### config.mk
export PLATFORM = asap7
export DESIGN_NAME = csi_tx_packetizer
export DESIGN_NICKNAME = d
export VERILOG_FILES = /design/src/rtl/csi_tx_packetizer.sv
export SDC_FILE = /design/constraint.sdc
export NUM_CORES = 1
export LEC_CHECK = 0
export ABC_AREA = 1
export BUFFER_PORTS_ARGS = -buffer_cell BUFx2_ASAP7_75t_R
export CAP_MARGIN = 20
export CORE_MARGIN = 0.5
export CORE_UTILIZATION = 30
export CORNER = WC
export DETAILED_ROUTE_END_ITERATION = 7
export GPL_ROUTABILITY_DRIVEN = 0
export SLEW_MARGIN = 15
export SYNTH_ARGS = -nofsm -noshare
export SYNTH_HDL_FRONTEND = slang
export SYNTH_SLANG_ARGS = --single-unit
export TNS_END_PERCENT = 10
### constraint.sdc
# times in ps, capacitances in fF
create_clock -name clk -period 1020 [get_ports clk]
set_clock_uncertainty 5 [all_clocks]
set_input_delay 153 -clock clk [delete_from_list [all_inputs] [get_ports clk]]
set_output_delay 153 -clock clk [all_outputs]
set_load 3 [all_outputs]
### src/rtl/csi_tx_packetizer.sv
`default_nettype none
// ============================================================================
// Module   : csi_tx_packetizer
// Purpose  : CSI-2 protocol-layer packetizer. Turns a camera pixel stream into
//            FS / [LS] / long packet / [LE] / FE byte stream with SOP/EOP
//            delimiters and a valid/ready output handshake.
// Revision : 1.0 - initial release
// ============================================================================
module csi_tx_packetizer #(
  parameter int         PIX_W    = 14,
  parameter int         CNT_W    = 16,
  parameter logic [5:0] DT_RAW8  = 6'h2A,
  parameter logic [5:0] DT_RAW10 = 6'h2B,
  parameter logic [5:0] DT_RAW12 = 6'h2C,
  parameter logic [5:0] DT_RAW14 = 6'h2D,
  parameter logic [5:0] DT_FS    = 6'h00,
  parameter logic [5:0] DT_FE    = 6'h01,
  parameter logic [5:0] DT_LS    = 6'h02,
  parameter logic [5:0] DT_LE    = 6'h03
) (
  input  logic             clk,
  input  logic             rst_n,
  input  logic [1:0]       cfg_mode,
  input  logic [1:0]       cfg_vc,
  input  logic [CNT_W-1:0] cfg_line_pixels,
  input  logic [CNT_W-1:0] cfg_lines,
  input  logic             cfg_ls_le_en,
  input  logic             frame_req,
  input  logic             pix_valid,
  output logic             pix_ready,
  input  logic [PIX_W-1:0] pix_data,
  output logic             byte_valid,
  input  logic             byte_ready,
  output logic [7:0]       byte_data,
  output logic             byte_sop,
  output logic             byte_eop,
  output logic             busy,
  output logic [CNT_W-1:0] frame_cnt,
  output logic             err_sync,
  output logic             err_cfg
);

  localparam logic [3:0] S_IDLE  = 4'd0, S_FS = 4'd1, S_LS = 4'd2, S_LH = 4'd3,
                         S_PCOL  = 4'd4, S_PEMIT = 4'd5, S_LF = 4'd6, S_LE = 4'd7,
                         S_FE    = 4'd8, S_DONE = 4'd9;
  localparam logic [1:0] C_RAW8 = 2'd0, C_RAW10 = 2'd1, C_RAW12 = 2'd2;

  logic [3:0]       r_state, w_state_nxt;
  logic [1:0]       r_mode, r_vc;
  logic [CNT_W-1:0] r_line_pixels, r_lines, r_line, r_px_cnt, r_frame_cnt;
  logic             r_ls_le, r_first_grp;
  logic [15:0]      r_wc;
  logic [2:0]       r_idx;
  logic [1:0]       r_gi;
  logic [PIX_W-1:0] r_pix [4];
  logic [7:0]       r_csum;
  logic             r_byte_valid, r_byte_sop, r_byte_eop, r_err_sync, r_err_cfg;
  logic [7:0]       r_byte_data;

  logic             w_cfg_ok, w_load, w_emit_state, w_emit, w_step, w_pix_acc;
  logic             w_last_line, w_line_done, w_sop, w_eop;
  logic [CNT_W-1:0] w_wc_calc;
  logic [2:0]       w_last_idx, w_grp_bytes_last;
  logic [1:0]       w_grp_last;
  logic [5:0]       w_dt, w_dt_long;
  logic [15:0]      w_field;
  logic [7:0]       w_hdr0, w_pay, w_byte;

  assign w_cfg_ok     = (cfg_line_pixels != '0) && (cfg_line_pixels[1:0] == 2'b00) && (cfg_lines != '0);
  // Output register may take a new byte when empty or being drained this cycle.
  assign w_load       = !r_byte_valid || byte_ready;
  assign w_emit_state = (r_state == S_FS) || (r_state == S_LS) || (r_state == S_LH) ||
                        (r_state == S_PEMIT) || (r_state == S_LF) || (r_state == S_LE) ||
                        (r_state == S_FE);
  assign w_emit       = w_emit_state && w_load;
  assign w_step       = w_emit && (r_idx == w_last_idx);
  assign w_pix_acc    = (r_state == S_PCOL) && pix_valid;
  assign w_last_line  = (r_line == r_lines);
  assign w_line_done  = (r_px_cnt == r_line_pixels);
  assign w_hdr0       = {r_vc, w_dt};

  // Word count from line pixels with shifts/adds only (line pixels is a multiple of 4).
  always_comb begin
    case (cfg_mode)
      C_RAW8:  w_wc_calc = cfg_line_pixels;
      C_RAW10: w_wc_calc = cfg_line_pixels + (cfg_line_pixels >> 2);
      C_RAW12: w_wc_calc = cfg_line_pixels + (cfg_line_pixels >> 1);
      default: w_wc_calc = cfg_line_pixels + (cfg_line_pixels >> 1) + (cfg_line_pixels >> 2);
    endcase
  end

  // Per-mode group geometry and long-packet data type.
  always_comb begin
    case (r_mode)
      C_RAW8:  begin w_grp_last = 2'd0; w_grp_bytes_last = 3'd0; w_dt_long = DT_RAW8;  end
      C_RAW10: begin w_grp_last = 2'd3; w_grp_bytes_last = 3'd4; w_dt_long = DT_RAW10; end
      C_RAW12: begin w_grp_last = 2'd1; w_grp_bytes_last = 3'd2; w_dt_long = DT_RAW12; end
      default: begin w_grp_last = 2'd3; w_grp_bytes_last = 3'd6; w_dt_long = DT_RAW14; end
    endcase
  end

  // Header data type and 16-bit field for the packet currently being emitted.
  always_comb begin
    w_dt    = DT_FS;
    w_field = 16'(r_frame_cnt);
    case (r_state)
      S_FE:    w_dt = DT_FE;
      S_LS:    begin w_dt = DT_LS; w_field = 16'(r_line); end
      S_LE:    begin w_dt = DT_LE; w_field = 16'(r_line); end
      S_LH:    begin w_dt = w_dt_long; w_field = r_wc; end
      default: ;
    endcase
  end

  // Payload byte r_idx of the collected pixel group: MSB bytes first, then packed LSBs.
  always_comb begin
    case (r_mode)
      C_RAW8:  w_pay = r_pix[0][7:0];
      C_RAW10: w_pay = (r_idx == 3'd4) ? {r_pix[3][1:0], r_pix[2][1:0], r_pix[1][1:0], r_pix[0][1:0]}
                                       : r_pix[r_idx[1:0]][9:2];
      C_RAW12: begin
        case (r_idx)
          3'd0:    w_pay = r_pix[0][11:4];
          3'd1:    w_pay = r_pix[1][11:4];
          default: w_pay = {r_pix[1][3:0], r_pix[0][3:0]};
        endcase
      end
      default: begin
        case (r_idx)
          3'd4:    w_pay = {r_pix[1][1:0], r_pix[0][5:0]};
          3'd5:    w_pay = {r_pix[2][3:0], r_pix[1][5:2]};
          3'd6:    w_pay = {r_pix[3][5:0], r_pix[2][5:4]};
          default: w_pay = r_pix[r_idx[1:0]][13:6];
        endcase
      end
    endcase
  end

  // Next byte and its delimiters; payload+footer form one delimited unit per line.
  always_comb begin
    w_byte     = 8'h00;
    w_sop      = 1'b0;
    w_eop      = 1'b0;
    w_last_idx = 3'd3;
    case (r_state)
      S_PEMIT: begin
        w_byte     = w_pay;
        w_sop      = r_first_grp && (r_idx == 3'd0);
        w_last_idx = w_grp_bytes_last;
      end
      S_LF: begin
        w_byte     = r_csum;
        w_eop      = (r_idx == 3'd1);
        w_last_idx = 3'd1;
      end
      default: begin
        case (r_idx[1:0])
          2'd0:    w_byte = w_hdr0;
          2'd1:    w_byte = w_field[7:0];
          2'd2:    w_byte = w_field[15:8];
          default: w_byte = w_hdr0 ^ w_field[7:0] ^ w_field[15:8];
        endcase
        w_sop = (r_idx == 3'd0);
        w_eop = (r_idx == 3'd3);
      end
    endcase
  end

  // FSM state register.
  always_ff @(posedge clk or negedge rst_n) begin
    if (!rst_n) r_state <= S_IDLE;
    else        r_state <= w_state_nxt;
  end

  // FSM next-state logic; emitting states advance after their last byte is loaded.
  always_comb begin
    w_state_nxt = r_state;
    case (r_state)
      S_IDLE:  if (frame_req && w_cfg_ok) w_state_nxt = S_FS;
      S_FS:    if (w_step) w_state_nxt = r_ls_le ? S_LS : S_LH;
      S_LS:    if (w_step) w_state_nxt = S_LH;
      S_LH:    if (w_step) w_state_nxt = S_PCOL;
      S_PCOL:  if (w_pix_acc && (r_gi == w_grp_last)) w_state_nxt = S_PEMIT;
      S_PEMIT: if (w_step) w_state_nxt = w_line_done ? S_LF : S_PCOL;
      S_LF:    if (w_step) w_state_nxt = r_ls_le ? S_LE : (w_last_line ? S_FE : S_LH);
      S_LE:    if (w_step) w_state_nxt = w_last_line ? S_FE : S_LS;
      S_FE:    if (w_step) w_state_nxt = S_DONE;
      S_DONE:  if (r_byte_valid && byte_ready) w_state_nxt = S_IDLE;
      default: w_state_nxt = S_IDLE;
    endcase
  end

  // FSM outputs.
  always_comb begin
    busy      = (r_state != S_IDLE);
    pix_ready = (r_state == S_PCOL);
  end

  // Config latch, byte index, pixel group capture, checksum, line and frame counters, errors.
  always_ff @(posedge clk or negedge rst_n) begin
    if (!rst_n) begin
      r_mode        <= '0;
      r_vc          <= '0;
      r_line_pixels <= '0;
      r_lines       <= '0;
      r_ls_le       <= 1'b0;
      r_wc          <= '0;
      r_line        <= '0;
      r_px_cnt      <= '0;
      r_frame_cnt   <= CNT_W'(1);
      r_idx         <= '0;
      r_gi          <= '0;
      r_csum        <= '0;
      r_first_grp   <= 1'b0;
      r_err_sync    <= 1'b0;
      r_err_cfg     <= 1'b0;
      for (int i = 0; i < 4; i++) r_pix[i] <= '0;
    end else begin
      if ((r_state == S_IDLE) && frame_req && w_cfg_ok) begin
        r_mode        <= cfg_mode;
        r_vc          <= cfg_vc;
        r_line_pixels <= cfg_line_pixels;
        r_lines       <= cfg_lines;
        r_ls_le       <= cfg_ls_le_en;
        r_wc          <= 16'(w_wc_calc);
        r_line        <= CNT_W'(1);
      end
      if (w_step)      r_idx <= '0;
      else if (w_emit) r_idx <= r_idx + 3'd1;
      if (r_state == S_LH) begin
        r_px_cnt    <= '0;
        r_gi        <= '0;
        r_csum      <= '0;
        r_first_grp <= 1'b1;
      end
      if (w_pix_acc) begin
        r_pix[r_gi] <= pix_data;
        r_gi        <= (r_gi == w_grp_last) ? 2'd0 : r_gi + 2'd1;
        r_px_cnt    <= r_px_cnt + CNT_W'(1);
      end
      if (w_emit && (r_state == S_PEMIT)) begin
        r_csum      <= r_csum ^ w_pay;
        r_first_grp <= 1'b0;
      end
      if (w_step && !w_last_line && (((r_state == S_LF) && !r_ls_le) || (r_state == S_LE)))
        r_line <= r_line + CNT_W'(1);
      // Frame number skips 0 on wrap.
      if ((r_state == S_DONE) && r_byte_valid && byte_ready)
        r_frame_cnt <= (r_frame_cnt == '1) ? CNT_W'(1) : r_frame_cnt + CNT_W'(1);
      if (frame_req && (r_state != S_IDLE))         r_err_sync <= 1'b1;
      if (frame_req && (r_state == S_IDLE) && !w_cfg_ok) r_err_cfg <= 1'b1;
    end
  end

  // Output byte register: loads only when empty or draining, so data holds under backpressure.
  always_ff @(posedge clk or negedge rst_n) begin
    if (!rst_n) begin
      r_byte_valid <= 1'b0;
      r_byte_data  <= '0;
      r_byte_sop   <= 1'b0;
      r_byte_eop   <= 1'b0;
    end else if (w_emit) begin
      r_byte_valid <= 1'b1;
      r_byte_data  <= w_byte;
      r_byte_sop   <= w_sop;
      r_byte_eop   <= w_eop;
    end else if (byte_ready) begin
      r_byte_valid <= 1'b0;
    end
  end

  assign byte_valid = r_byte_valid;
  assign byte_data  = r_byte_data;
  assign byte_sop   = r_byte_sop;
  assign byte_eop   = r_byte_eop;
  assign frame_cnt  = r_frame_cnt;
  assign err_sync   = r_err_sync;
  assign err_cfg    = r_err_cfg;

endmodule
`default_nettype wire

==> metrics.txt, run 1 <==
# TYPE chip_impl_metric gauge
chip_impl_metric{name="non_filler_cells_in_the_finished_layout",unit=""} 2056
chip_impl_info{name="cts_root_buf",value="BUFx8"} 1
chip_impl_metric{name="wl_m4",unit="um"} 433
chip_impl_metric{name="yosys_warnings",unit=""} 1
chip_impl_metric{name="m3_wire_length",unit="mm"} 2.39
chip_impl_metric{name="avgRoutedWirePerCell",unit="um"} 2.37
chip_impl_metric{name="num_antenna_cells",unit=""} 0
chip_impl_metric{name="drt-pass1-iter-count",unit=""} 4
chip_impl_info{name="regToRegStartpoint",value="r_state[0]"} 1
chip_impl_metric{name="report.final.setup_viol",unit=""} 0
chip_impl_info{name="cpMaxStageDelayCell",value="DFFASRHQNx1"} 1
chip_impl_metric{name="synth_sequential_area_ratio",unit="%"} 35.4
chip_impl_metric{name="combPwrFrac",unit="%"} 47.8
chip_impl_metric{name="synth_area",unit="sq um"} 202
chip_impl_metric{name="report.final.slew_viol_count",unit=""} 0
chip_impl_metric{name="numPlacedInstances",unit=""} 2022
chip_impl_info{name="regToRegEndpoint",value="r_line[14]"} 1
chip_impl_metric{name="layout-drive-gt1-share",unit="%"} 19.9
chip_impl_metric{name="drv.max_cap_violation_count",unit=""} 0
chip_impl_info{name="grt_setup_unrepaired",value="false"} 1
chip_impl_metric{name="cts-hold-fix-buffers",unit=""} 0
chip_impl_metric{name="dr.first_iter.drc_count",unit=""} 414
chip_impl_metric{name="core_region_area",unit="sq um"} 663
chip_impl_metric{name="dpl.hpwl",unit="mm"} 3.72
chip_impl_metric{name="critical_path.max_fanout",unit=""} 11
chip_impl_metric{name="final.setup.tns",unit="ps"} 0
chip_impl_metric{name="pin_count",unit=""} 87
chip_impl_metric{name="all_layer_global_routing_usage",unit="%"} 8.11
chip_impl_metric{name="worst_ir_drop_vdd",unit="V"} 0.00176
chip_impl_metric{name="r2r_slack",unit="ps"} 218
chip_impl_info{name="worstSetupStartpoint",value="r_state[0]"} 1
chip_impl_info{name="synth-main-ff-cell",value="DFFASRHQNx1"} 1
chip_impl_metric{name="detail-route-antenna-nets",unit=""} 0
chip_impl_metric{name="power.density_cell_area",unit="nW/um^2"} 3730
chip_impl_metric{name="internal_power",unit="mW"} 0.498
chip_impl_metric{name="syn_area_per_cell",unit="sq um"} 0.128
chip_impl_metric{name="r2r_cells",unit=""} 14
chip_impl_metric{name="global_route_wire_length_before_repair",unit="mm"} 7.41
chip_impl_info{name="critical_path_class",value="flip-flop to flip-flop"} 1
chip_impl_info{name="run_status",value="completed"} 1
chip_impl_metric{name="synthesis.instances",unit=""} 1579
chip_impl_metric{name="transition_time_at_the_pin_with_the_least_slew_margin",unit="ps"} 243
chip_impl_info{name="most_frequent_cells_in_the_layout",value="INVx1, DFFASRHQNx1, TIEHIx1, NOR2x1, AO21x1"} 1
chip_impl_metric{name="timing.critical_path.slowest_cell_delay",unit="ps"} 121
chip_impl_metric{name="postPlaceCellArea",unit="sq um"} 218
chip_impl_metric{name="route.detailed.drc",unit=""} 0
chip_impl_metric{name="insertion_delay",unit="ps"} 122
chip_impl_info{name="critPathMostFrequentCell",value="NOR2x2"} 1
chip_impl_metric{name="period_needed",unit="ps"} 802
chip_impl_metric{name="postSynthRegisterBits",unit=""} 188
chip_impl_info{name="critical_path.endpoint",value="r_line[14]"} 1
chip_impl_metric{name="tritoncts_num_sinks",unit=""} 188
chip_impl_metric{name="via_count_of_the_first_global_routing_pass",unit=""} 13364
chip_impl_info{name="timing.critical_path.cells",value="INVx1 -> NAND2x1 -> NOR2x1 -> NOR2x2 -> INVx3 -> OR3x1 -> OA21x2 -> NAND2x2 -> NOR2x2 -> AND2x4 -> AND3x4 -> AND3x2 -> AO21x1 -> AND2x2"} 1
chip_impl_metric{name="crit_required",unit="ps"} 1098
chip_impl_metric{name="rows",unit=""} 95
chip_impl_info{name="cts_tree",value="built"} 1
chip_impl_metric{name="p_clk_share",unit="%"} 21.0
chip_impl_metric{name="pin_count_of_the_biggest_net_entering_global_routing",unit=""} 88
chip_impl_metric{name="num-nets-final",unit=""} 1863
chip_impl_info{name="critPathLaunchType",value="flip-flop"} 1
chip_impl_info{name="endpoint_kind",value="flip-flop"} 1
chip_impl_metric{name="flow.area_growth_from_synthesis",unit="%"} 11.9
chip_impl_metric{name="ctsResizeCount",unit=""} 0
chip_impl_metric{name="post-cts-setup-buffer-count",unit=""} 0
chip_impl_info{name="layout_commonest_cell",value="INVx1"} 1
chip_impl_metric{name="final_util",unit="%"} 34.0
chip_impl_metric{name="number_of_distinct_library_cell_variants_in_the_gate_level_netlist_after_synthesis",unit=""} 46
chip_impl_metric{name="power.net_switching",unit="mW"} 0.341
chip_impl_metric{name="fmax",unit="GHz"} 1.25
chip_impl_metric{name="fp.dieH",unit="um"} 26.9
chip_impl_metric{name="crit_arrival",unit="ps"} 880
chip_impl_metric{name="grt_residual_overflow",unit=""} 0
chip_impl_metric{name="cts_max_path_buffers",unit=""} 2
chip_impl_metric{name="seq_power_share",unit="%"} 31.1
chip_impl_metric{name="final_hold_violation_count",unit=""} 0
chip_impl_metric{name="cts.reportedPaths.clkPinSlew",unit="ps"} 21
chip_impl_metric{name="port_buffers",unit=""} 86
chip_impl_metric{name="timing.slew.headroom",unit="%"} 24.2
chip_impl_metric{name="stdcell_area",unit="sq um"} 226
chip_impl_metric{name="htree_num_levels",unit=""} 4
chip_impl_metric{name="postRouteWirelength",unit="mm"} 4.88
chip_impl_metric{name="vias_per_instance",unit=""} 7.34
chip_impl_metric{name="sw_frac_of_total",unit="%"} 40.5
chip_impl_info{name="min-delay-path-class",value="input port to async pin"} 1
chip_impl_metric{name="leakagePower",unit="nW"} 2180
chip_impl_metric{name="floorplan.die_area",unit="sq um"} 725
chip_impl_metric{name="postSynth.asyncResetShare",unit="%"} 100
chip_impl_info{name="top_signal_layer_used",value="M5"} 1
chip_impl_metric{name="floorplan.die.width",unit="um"} 26.9
chip_impl_metric{name="vias",unit=""} 15084
chip_impl_metric{name="m2Wirelength",unit="mm"} 1.97
chip_impl_metric{name="cts_made_buffers",unit=""} 17
chip_impl_metric{name="initial_core_utilization",unit="%"} 30.4
chip_impl_metric{name="min_period_over_period",unit="%"} 78.6
metal layers:
| layer | global-route usage [%] | vias up |
|---|---|---|
| M3 | 15.9 | 902 |
| M2 | 20.2 | 8577 |
| M1 | - | 5521 |
| M6 | 0 | 0 |
| M4 | 2.05 | 84 |
| M7 | 0 | - |
| M5 | 1.51 | 0 |
Yosys cell counts (2+ instances only):
master,n,area (sq um)
OR4x1,12,1.22
OR2x2,6,0.525
AO32x1,30,3.50
BUFx3,9,0.787
OA211x2,4,0.467
AOI221x1,6,1.22
AO21x1,170,14.9
AO221x1,35,5.10
INVx1,265,11.6
AND2x2,36,3.15
AOI211x1,4,0.700
OR3x1,22,1.92
XNOR2x2,11,1.76
BUFx6f,4,0.583
NAND2x1,79,6.91
OA21x2,62,6.33
FAx1,2,0.408
AND4x1,7,0.714
AND3x1,49,4.29
BUFx2,72,5.25
NOR2x2,10,1.46
INVx2,7,0.408
OA22x2,2,0.292
XOR2x2,66,10.6
AOI22x1,17,2.48
OR5x1,5,0.583
NOR3x1,5,0.802
AO22x1,28,3.67
NAND2x2,10,1.46
OAI21x1,77,8.98
AND5x1,4,0.467
AOI21x1,62,7.23
DFFASRHQNx1,188,71.3
OAI22x1,11,1.60
AO21x2,2,0.204
NAND3x1,11,1.76
NOR2x1,178,15.6
AND2x4,3,0.437
worst max-delay path: cells and delay by family, from the launching register on:
family,cells,cell delay (ps)
AO/OA/AOI/OAI,2,101
AND/OR/NAND/NOR,10,406
flip-flops,1,121
buffers and inverters,2,121
power by group through the flow:
stage	clock network (mW)	logic, mW	registers, mW
detailed placement	0	0.399	0.264
finish	0.177	0.402	0.262
CTS	0.179	0.400	0.262
global placement	0	0.396	0.264
global route	0.185	0.422	0.265
floorplan	0	0.353	0.250
worst min-delay path by stage:
| stage | from | endpoint | slack [ps] | depth (start not counted) |
|---|---|---|---|---|
| after detailed placement | byte_data[3] | byte_data[3] | 80 | 1 |
| after global placement | frame_cnt[14] | frame_cnt[14] | 78 | 1 |
| final | rst_n | r_pix[8] | 54 | 1 |
| after global routing | rst_n | r_pix[40] | 53 | 1 |
| after floorplan | byte_data[1] | byte_data[1] | 75 | 1 |
| after CTS | cfg_vc[0] | r_vc[0] | 54 | 2 |
through the flow:
step / power (mW) / setup WS, ps / hold WS [ps]
after floorplan: 0.603 / 212 / 75.4
after global placement: 0.660 / 142 / 78.2
after detailed placement: 0.663 / 138 / 79.8
after CTS: 0.841 / 226 / 54.5
after global routing: 0.873 / 194 / 53.2
final: 0.841 / 218 / 54.5
cells by family (layout without fill, tap and decap cells):
family	count (synthesis)	count (layout)	synth area share (%)
buffers and inverters	358	410	9.27
xor gates and xnor gates	79	79	6.30
DFF	188	188	35.4
other	1	188	0.0217
adders and majority gates	3	3	0.268
AOI/OAI and AO/OA	510	510	28.1
and+or+nand+nor	440	440	20.7
final cells by class:
type | count | area, sq um
Tap cell | 238 | 6.94
Clock buffer | 22 | 6.04
Fill cell | 3152 | 438
Inverter | 273 | 12.1
Sequential cell | 188 | 71.3
Multi-Input combinational cell | 1032 | 112
Timing Repair Buffer | 105 | 8.02
Clock inverter | 10 | 1.37
Tie cell | 188 | 8.22
sequential cells by signal (all words and copies together), names as in the netlist, 2 cells and up:
register and cells:
frame_cnt 16, r_px_cnt 16, r_pix 56, r_csum 8, r_line 16, byte_data 8, r_vc 2, r_wc 16
r_gi 2, r_line_pixels 16, r_idx 3, r_lines 16, r_mode 2, r_state 4
(Power assumes the default switching activity.)
==> inputs of run 2 (changes only) <==
--- a/config.mk
+++ b/config.mk
@@ -5,7 +5,7 @@
 export SDC_FILE = /design/constraint.sdc
 export NUM_CORES = 1
 export LEC_CHECK = 0
-export ABC_AREA = 1
+export ABC_AREA = 0
 export BUFFER_PORTS_ARGS = -buffer_cell BUFx2_ASAP7_75t_R
 export CAP_MARGIN = 20
 export CORE_MARGIN = 0.5
==> constraint.sdc (replaced) <==
# times in ps, capacitances in fF
create_clock -name clk -period 705 [get_ports clk]
set_clock_uncertainty 5 [all_clocks]
set_input_delay 105.75 -clock clk [delete_from_list [all_inputs] [get_ports clk]]
set_output_delay 105.75 -clock clk [all_outputs]
set_load 3 [all_outputs]
==> run 2 against run 1 <==
  * Wire length rose by 3.8%
  * Clock power rose by 48%
  * Cell area rose by 8.6%
  * Worst setup slack got worse by 220 ps
  * Critical endpoint is now r_wc[15]
  * Largest cell class unchanged
  * Worst hold slack got worse by 42 ps
  * Register-to-register slack got worse by 200 ps
  * The flow now finishes with violations (setup timing)
  * Synthesized cell count rose by 0.95%
  * Via count rose by 8.0%
==> metrics.txt, run 2 <==
# TYPE chip_impl_metric gauge
chip_impl_info{name="run_status",value="finished, violations left"} 1
chip_impl_info{name="failed_checks",value="setup timing"} 1
chip_impl_metric{name="r2r_slack",unit="ps"} 20
chip_impl_metric{name="combPwrFrac",unit="%"} 51.8
chip_impl_metric{name="final_hold_violation_count",unit=""} 0
chip_impl_metric{name="grt_util_m2",unit="%"} 20.9
chip_impl_metric{name="initial_core_utilization",unit="%"} 30.2
chip_impl_info{name="regMostFlops",value="r_pix"} 1
chip_impl_metric{name="layout-drive-gt1-share",unit="%"} 34.0
chip_impl_metric{name="pin_count",unit=""} 87
chip_impl_metric{name="num-nets-final",unit=""} 2019
chip_impl_info{name="critical_path_class",value="input port to flip-flop"} 1
chip_impl_metric{name="power.density_cell_area",unit="nW/um^2"} 5730
chip_impl_metric{name="pin_count_of_the_biggest_net_entering_global_routing",unit=""} 76
chip_impl_metric{name="num_antenna_cells",unit=""} 0
chip_impl_metric{name="postRouteWirelength",unit="mm"} 5.06
chip_impl_metric{name="insertion_delay",unit="ps"} 123
chip_impl_metric{name="rows",unit=""} 97
chip_impl_metric{name="report.final.slew_viol_count",unit=""} 0
chip_impl_metric{name="drt-pass1-iter-count",unit=""} 4
chip_impl_metric{name="timing.slew.headroom",unit="%"} 28.6
chip_impl_metric{name="postSynthRegisterBits",unit=""} 188
chip_impl_metric{name="port_buffers",unit=""} 86
chip_impl_metric{name="n_fill_cell",unit=""} 3295
chip_impl_metric{name="power.net_switching",unit="mW"} 0.542
chip_impl_metric{name="r2r_cells",unit=""} 11
chip_impl_metric{name="drv.max_cap_violation_count",unit=""} 0
chip_impl_metric{name="syn_area_per_cell",unit="sq um"} 0.130
chip_impl_metric{name="core_region_area",unit="sq um"} 687
chip_impl_info{name="global_route.peak_usage_layer",value="M2"} 1
chip_impl_metric{name="fmax",unit="GHz"} 1.42
chip_impl_info{name="synth-main-ff-cell",value="DFFASRHQNx1"} 1
chip_impl_metric{name="detail-route-antenna-nets",unit=""} 0
chip_impl_metric{name="global_route_wire_length_before_repair",unit="mm"} 7.81
chip_impl_metric{name="dpl.hpwl",unit="mm"} 3.84
chip_impl_metric{name="sw_frac_of_total",unit="%"} 38.6
chip_impl_info{name="most_frequent_cells_in_the_layout",value="BUFx2, AO21x1, DFFASRHQNx1, TIEHIx1, INVx1"} 1
chip_impl_info{name="yosysMostFrequentCell",value="AO21x1"} 1
chip_impl_info{name="synth_common_cells",value="AO21x1, DFFASRHQNx1, INVx1"} 1
chip_impl_metric{name="postLayoutSetupSlackWorst",unit="ps"} -0.314
chip_impl_metric{name="worst_ir_drop_vdd",unit="V"} 0.00259
chip_impl_metric{name="period_needed",unit="ps"} 705
chip_impl_metric{name="report.final.setup_viol",unit=""} 1
chip_impl_metric{name="fp.dieH",unit="um"} 27.3
chip_impl_metric{name="seq_power_share",unit="%"} 29.5
chip_impl_metric{name="synth_sequential_area_ratio",unit="%"} 34.3
chip_impl_metric{name="transition_time_at_the_pin_with_the_least_slew_margin",unit="ps"} 228
chip_impl_metric{name="htree_num_levels",unit=""} 4
chip_impl_metric{name="vias_per_instance",unit=""} 7.35
chip_impl_metric{name="cts_made_buffers",unit=""} 17
chip_impl_metric{name="floorplan.die.width",unit="um"} 27.3
chip_impl_metric{name="postSynth.asyncResetShare",unit="%"} 100
chip_impl_metric{name="via_count_of_the_first_global_routing_pass",unit=""} 14495
chip_impl_metric{name="cts_max_path_buffers",unit=""} 2
chip_impl_info{name="launch_point_of_the_worst_hold_path",value="cfg_lines[7]"} 1
chip_impl_info{name="netlist_top_cells_area",value="DFFASRHQNx1, AO21x1, XNOR2x2, NOR2x1, NAND2x1"} 1
chip_impl_metric{name="crit_arrival",unit="ps"} 799
chip_impl_metric{name="vias",unit=""} 16291
chip_impl_info{name="synth_top_area_cell",value="DFFASRHQNx1"} 1
chip_impl_metric{name="grt_residual_overflow",unit=""} 0
chip_impl_metric{name="internal_power",unit="mW"} 0.860
chip_impl_metric{name="number_of_distinct_library_cell_variants_in_the_gate_level_netlist_after_synthesis",unit=""} 47
chip_impl_metric{name="tritoncts_num_sinks",unit=""} 188
chip_impl_metric{name="grtUsagem4",unit="%"} 1.60
chip_impl_metric{name="route.detailed.drc",unit=""} 0
chip_impl_metric{name="pre_cts_slack",unit="ps"} -132
chip_impl_metric{name="grt_use_m3",unit="%"} 16.0
chip_impl_metric{name="yosys_warnings",unit=""} 1
chip_impl_metric{name="all_layer_global_routing_usage",unit="%"} 8.23
chip_impl_info{name="regToRegEndpoint",value="r_line[15]"} 1
chip_impl_metric{name="numPlacedInstances",unit=""} 2178
chip_impl_info{name="grt_setup_unrepaired",value="true"} 1
chip_impl_metric{name="leakagePower",unit="nW"} 2490
chip_impl_info{name="layout_commonest_cell",value="BUFx2"} 1
chip_impl_info{name="min-delay-path-class",value="input port to flip-flop"} 1
chip_impl_metric{name="synth_area",unit="sq um"} 208
chip_impl_metric{name="dr.first_iter.drc_count",unit=""} 490
chip_impl_metric{name="cts.reportedPaths.clkPinSlew",unit="ps"} 21
chip_impl_metric{name="min_period_over_period",unit="%"} 100
chip_impl_metric{name="final.setup.tns",unit="ps"} -0.314
chip_impl_info{name="endpoint_kind",value="flip-flop"} 1
chip_impl_metric{name="worstHoldPathCells",unit=""} 2
chip_impl_info{name="regToRegStartpoint",value="r_state[1]"} 1
chip_impl_metric{name="flip_flop_count_of_the_largest_register_after_layout",unit=""} 56
chip_impl_info{name="critPathLaunchType",value="input port"} 1
chip_impl_metric{name="synthesis.instances",unit=""} 1594
chip_impl_info{name="worst_hold_path.endpoint",value="r_lines[7]"} 1
chip_impl_metric{name="flow.area_growth_from_synthesis",unit="%"} 17.9
chip_impl_metric{name="avgRoutedWirePerCell",unit="um"} 2.28
chip_impl_info{name="cts_tree",value="built"} 1
chip_impl_metric{name="critical_path.max_fanout",unit=""} 4
chip_impl_metric{name="synth.top_cell.area_share",unit="%"} 34.3
chip_impl_metric{name="floorplan.die_area",unit="sq um"} 746
chip_impl_metric{name="crit_required",unit="ps"} 799
chip_impl_info{name="cts_root_buf",value="BUFx8"} 1
chip_impl_metric{name="p_clk_share",unit="%"} 18.7
chip_impl_metric{name="non_filler_cells_in_the_finished_layout",unit=""} 2217
run 2: changes by cell type after synthesis, sizes merged, moves of 42 or more:
cell / delta
INV: -127
NOR2: -75
XNOR2: +62
AO21: +53
OA211: +52
OR3: +50
XOR2: -45
OAI21: -42
run 2: metal layers:
layer	vias up	wire [um]
M1	6135	-
M3	816	2450
M6	0	0
M7	-	0
M5	2	101
M2	9254	2150
M4	84	354
run 2: final cells by class:
type	count	area [sq um]	share of cell area [%]
multi-input combinational	1144	122	49.6
clock buffer	20	5.76	2.35
timing repair buffer	276	22.2	9.06
inverter	146	6.58	2.68
tap	243	7.09	2.89
sequential	188	71.3	29.1
tie	188	8.22	3.36
clock inverter	12	2.27	0.929
run 2: logic make-up (layout without fill, tap and decap cells):
logic type | after synthesis | in the layout | share of synthesized area [%]
flip-flops | 188 | 188 | 34.3
XOR/XNOR | 96 | 96 | 7.44
buffers and inverters | 261 | 454 | 7.26
other | 1 | 188 | 0.0211
adder cells (fa/ha/maj) | 6 | 6 | 0.449
AND/OR/NAND/NOR | 512 | 512 | 22.3
AO/OA/AOI/OAI | 530 | 530 | 28.2
run 2: how the worst max path moves through the flow:
stage | startpoint | end | depth (start not counted)
finish | cfg_mode[0] | r_wc[15] | 17
global route | cfg_mode[0] | r_wc[15] | 17
floorplan | cfg_mode[1] | r_wc[15] | 21
CTS | cfg_mode[1] | r_wc[15] | 18
global placement | cfg_mode[1] | r_wc[15] | 18
detailed placement | cfg_mode[1] | r_wc[15] | 18
run 2: metrics by stage:
stage               area, sq um  power [mW]  util, %  hold WS, ps
floorplan                   217        1.02        -         57.9
global placement            236        1.13     34.3         79.3
detailed placement          236        1.14     34.3         80.7
CTS                         244        1.40     35.5         7.25
global route                245        1.46     35.6         4.74
finish                      245        1.40     35.6         12.1
run 2: power by group through the flow:
stage	clock, mW	sequential (mW)	combinational (mW)
finish	0.262	0.414	0.727
global route	0.275	0.421	0.761
CTS	0.266	0.415	0.723
detailed placement	0	0.419	0.721
global placement	0	0.418	0.715
floorplan	0	0.403	0.613
run 2: worst max-delay path, cell delays in order:
cell	delay [ps]
BUFx3	29
AO21x1	33
AO21x1	32
OA211x2	57
FAx1	39
INVx1	34
FAx1	45
INVx1	32
OA31x2	41
OA31x2	39
AO221x1	52
AO31x2	32
AO32x1	49
AND4x1	28
OR4x1	65
XOR2x1	40
AO221x1	44
run 2: repair_timing:
action                                  in CTS  in global routing
endpoints found under the setup margin       7                  6
hold endpoints to repair                    25                  0
hold buffers                                 1                  0
pin swaps                                    4                 13
resized for setup                            4                 12
setup buffers                                1                  5
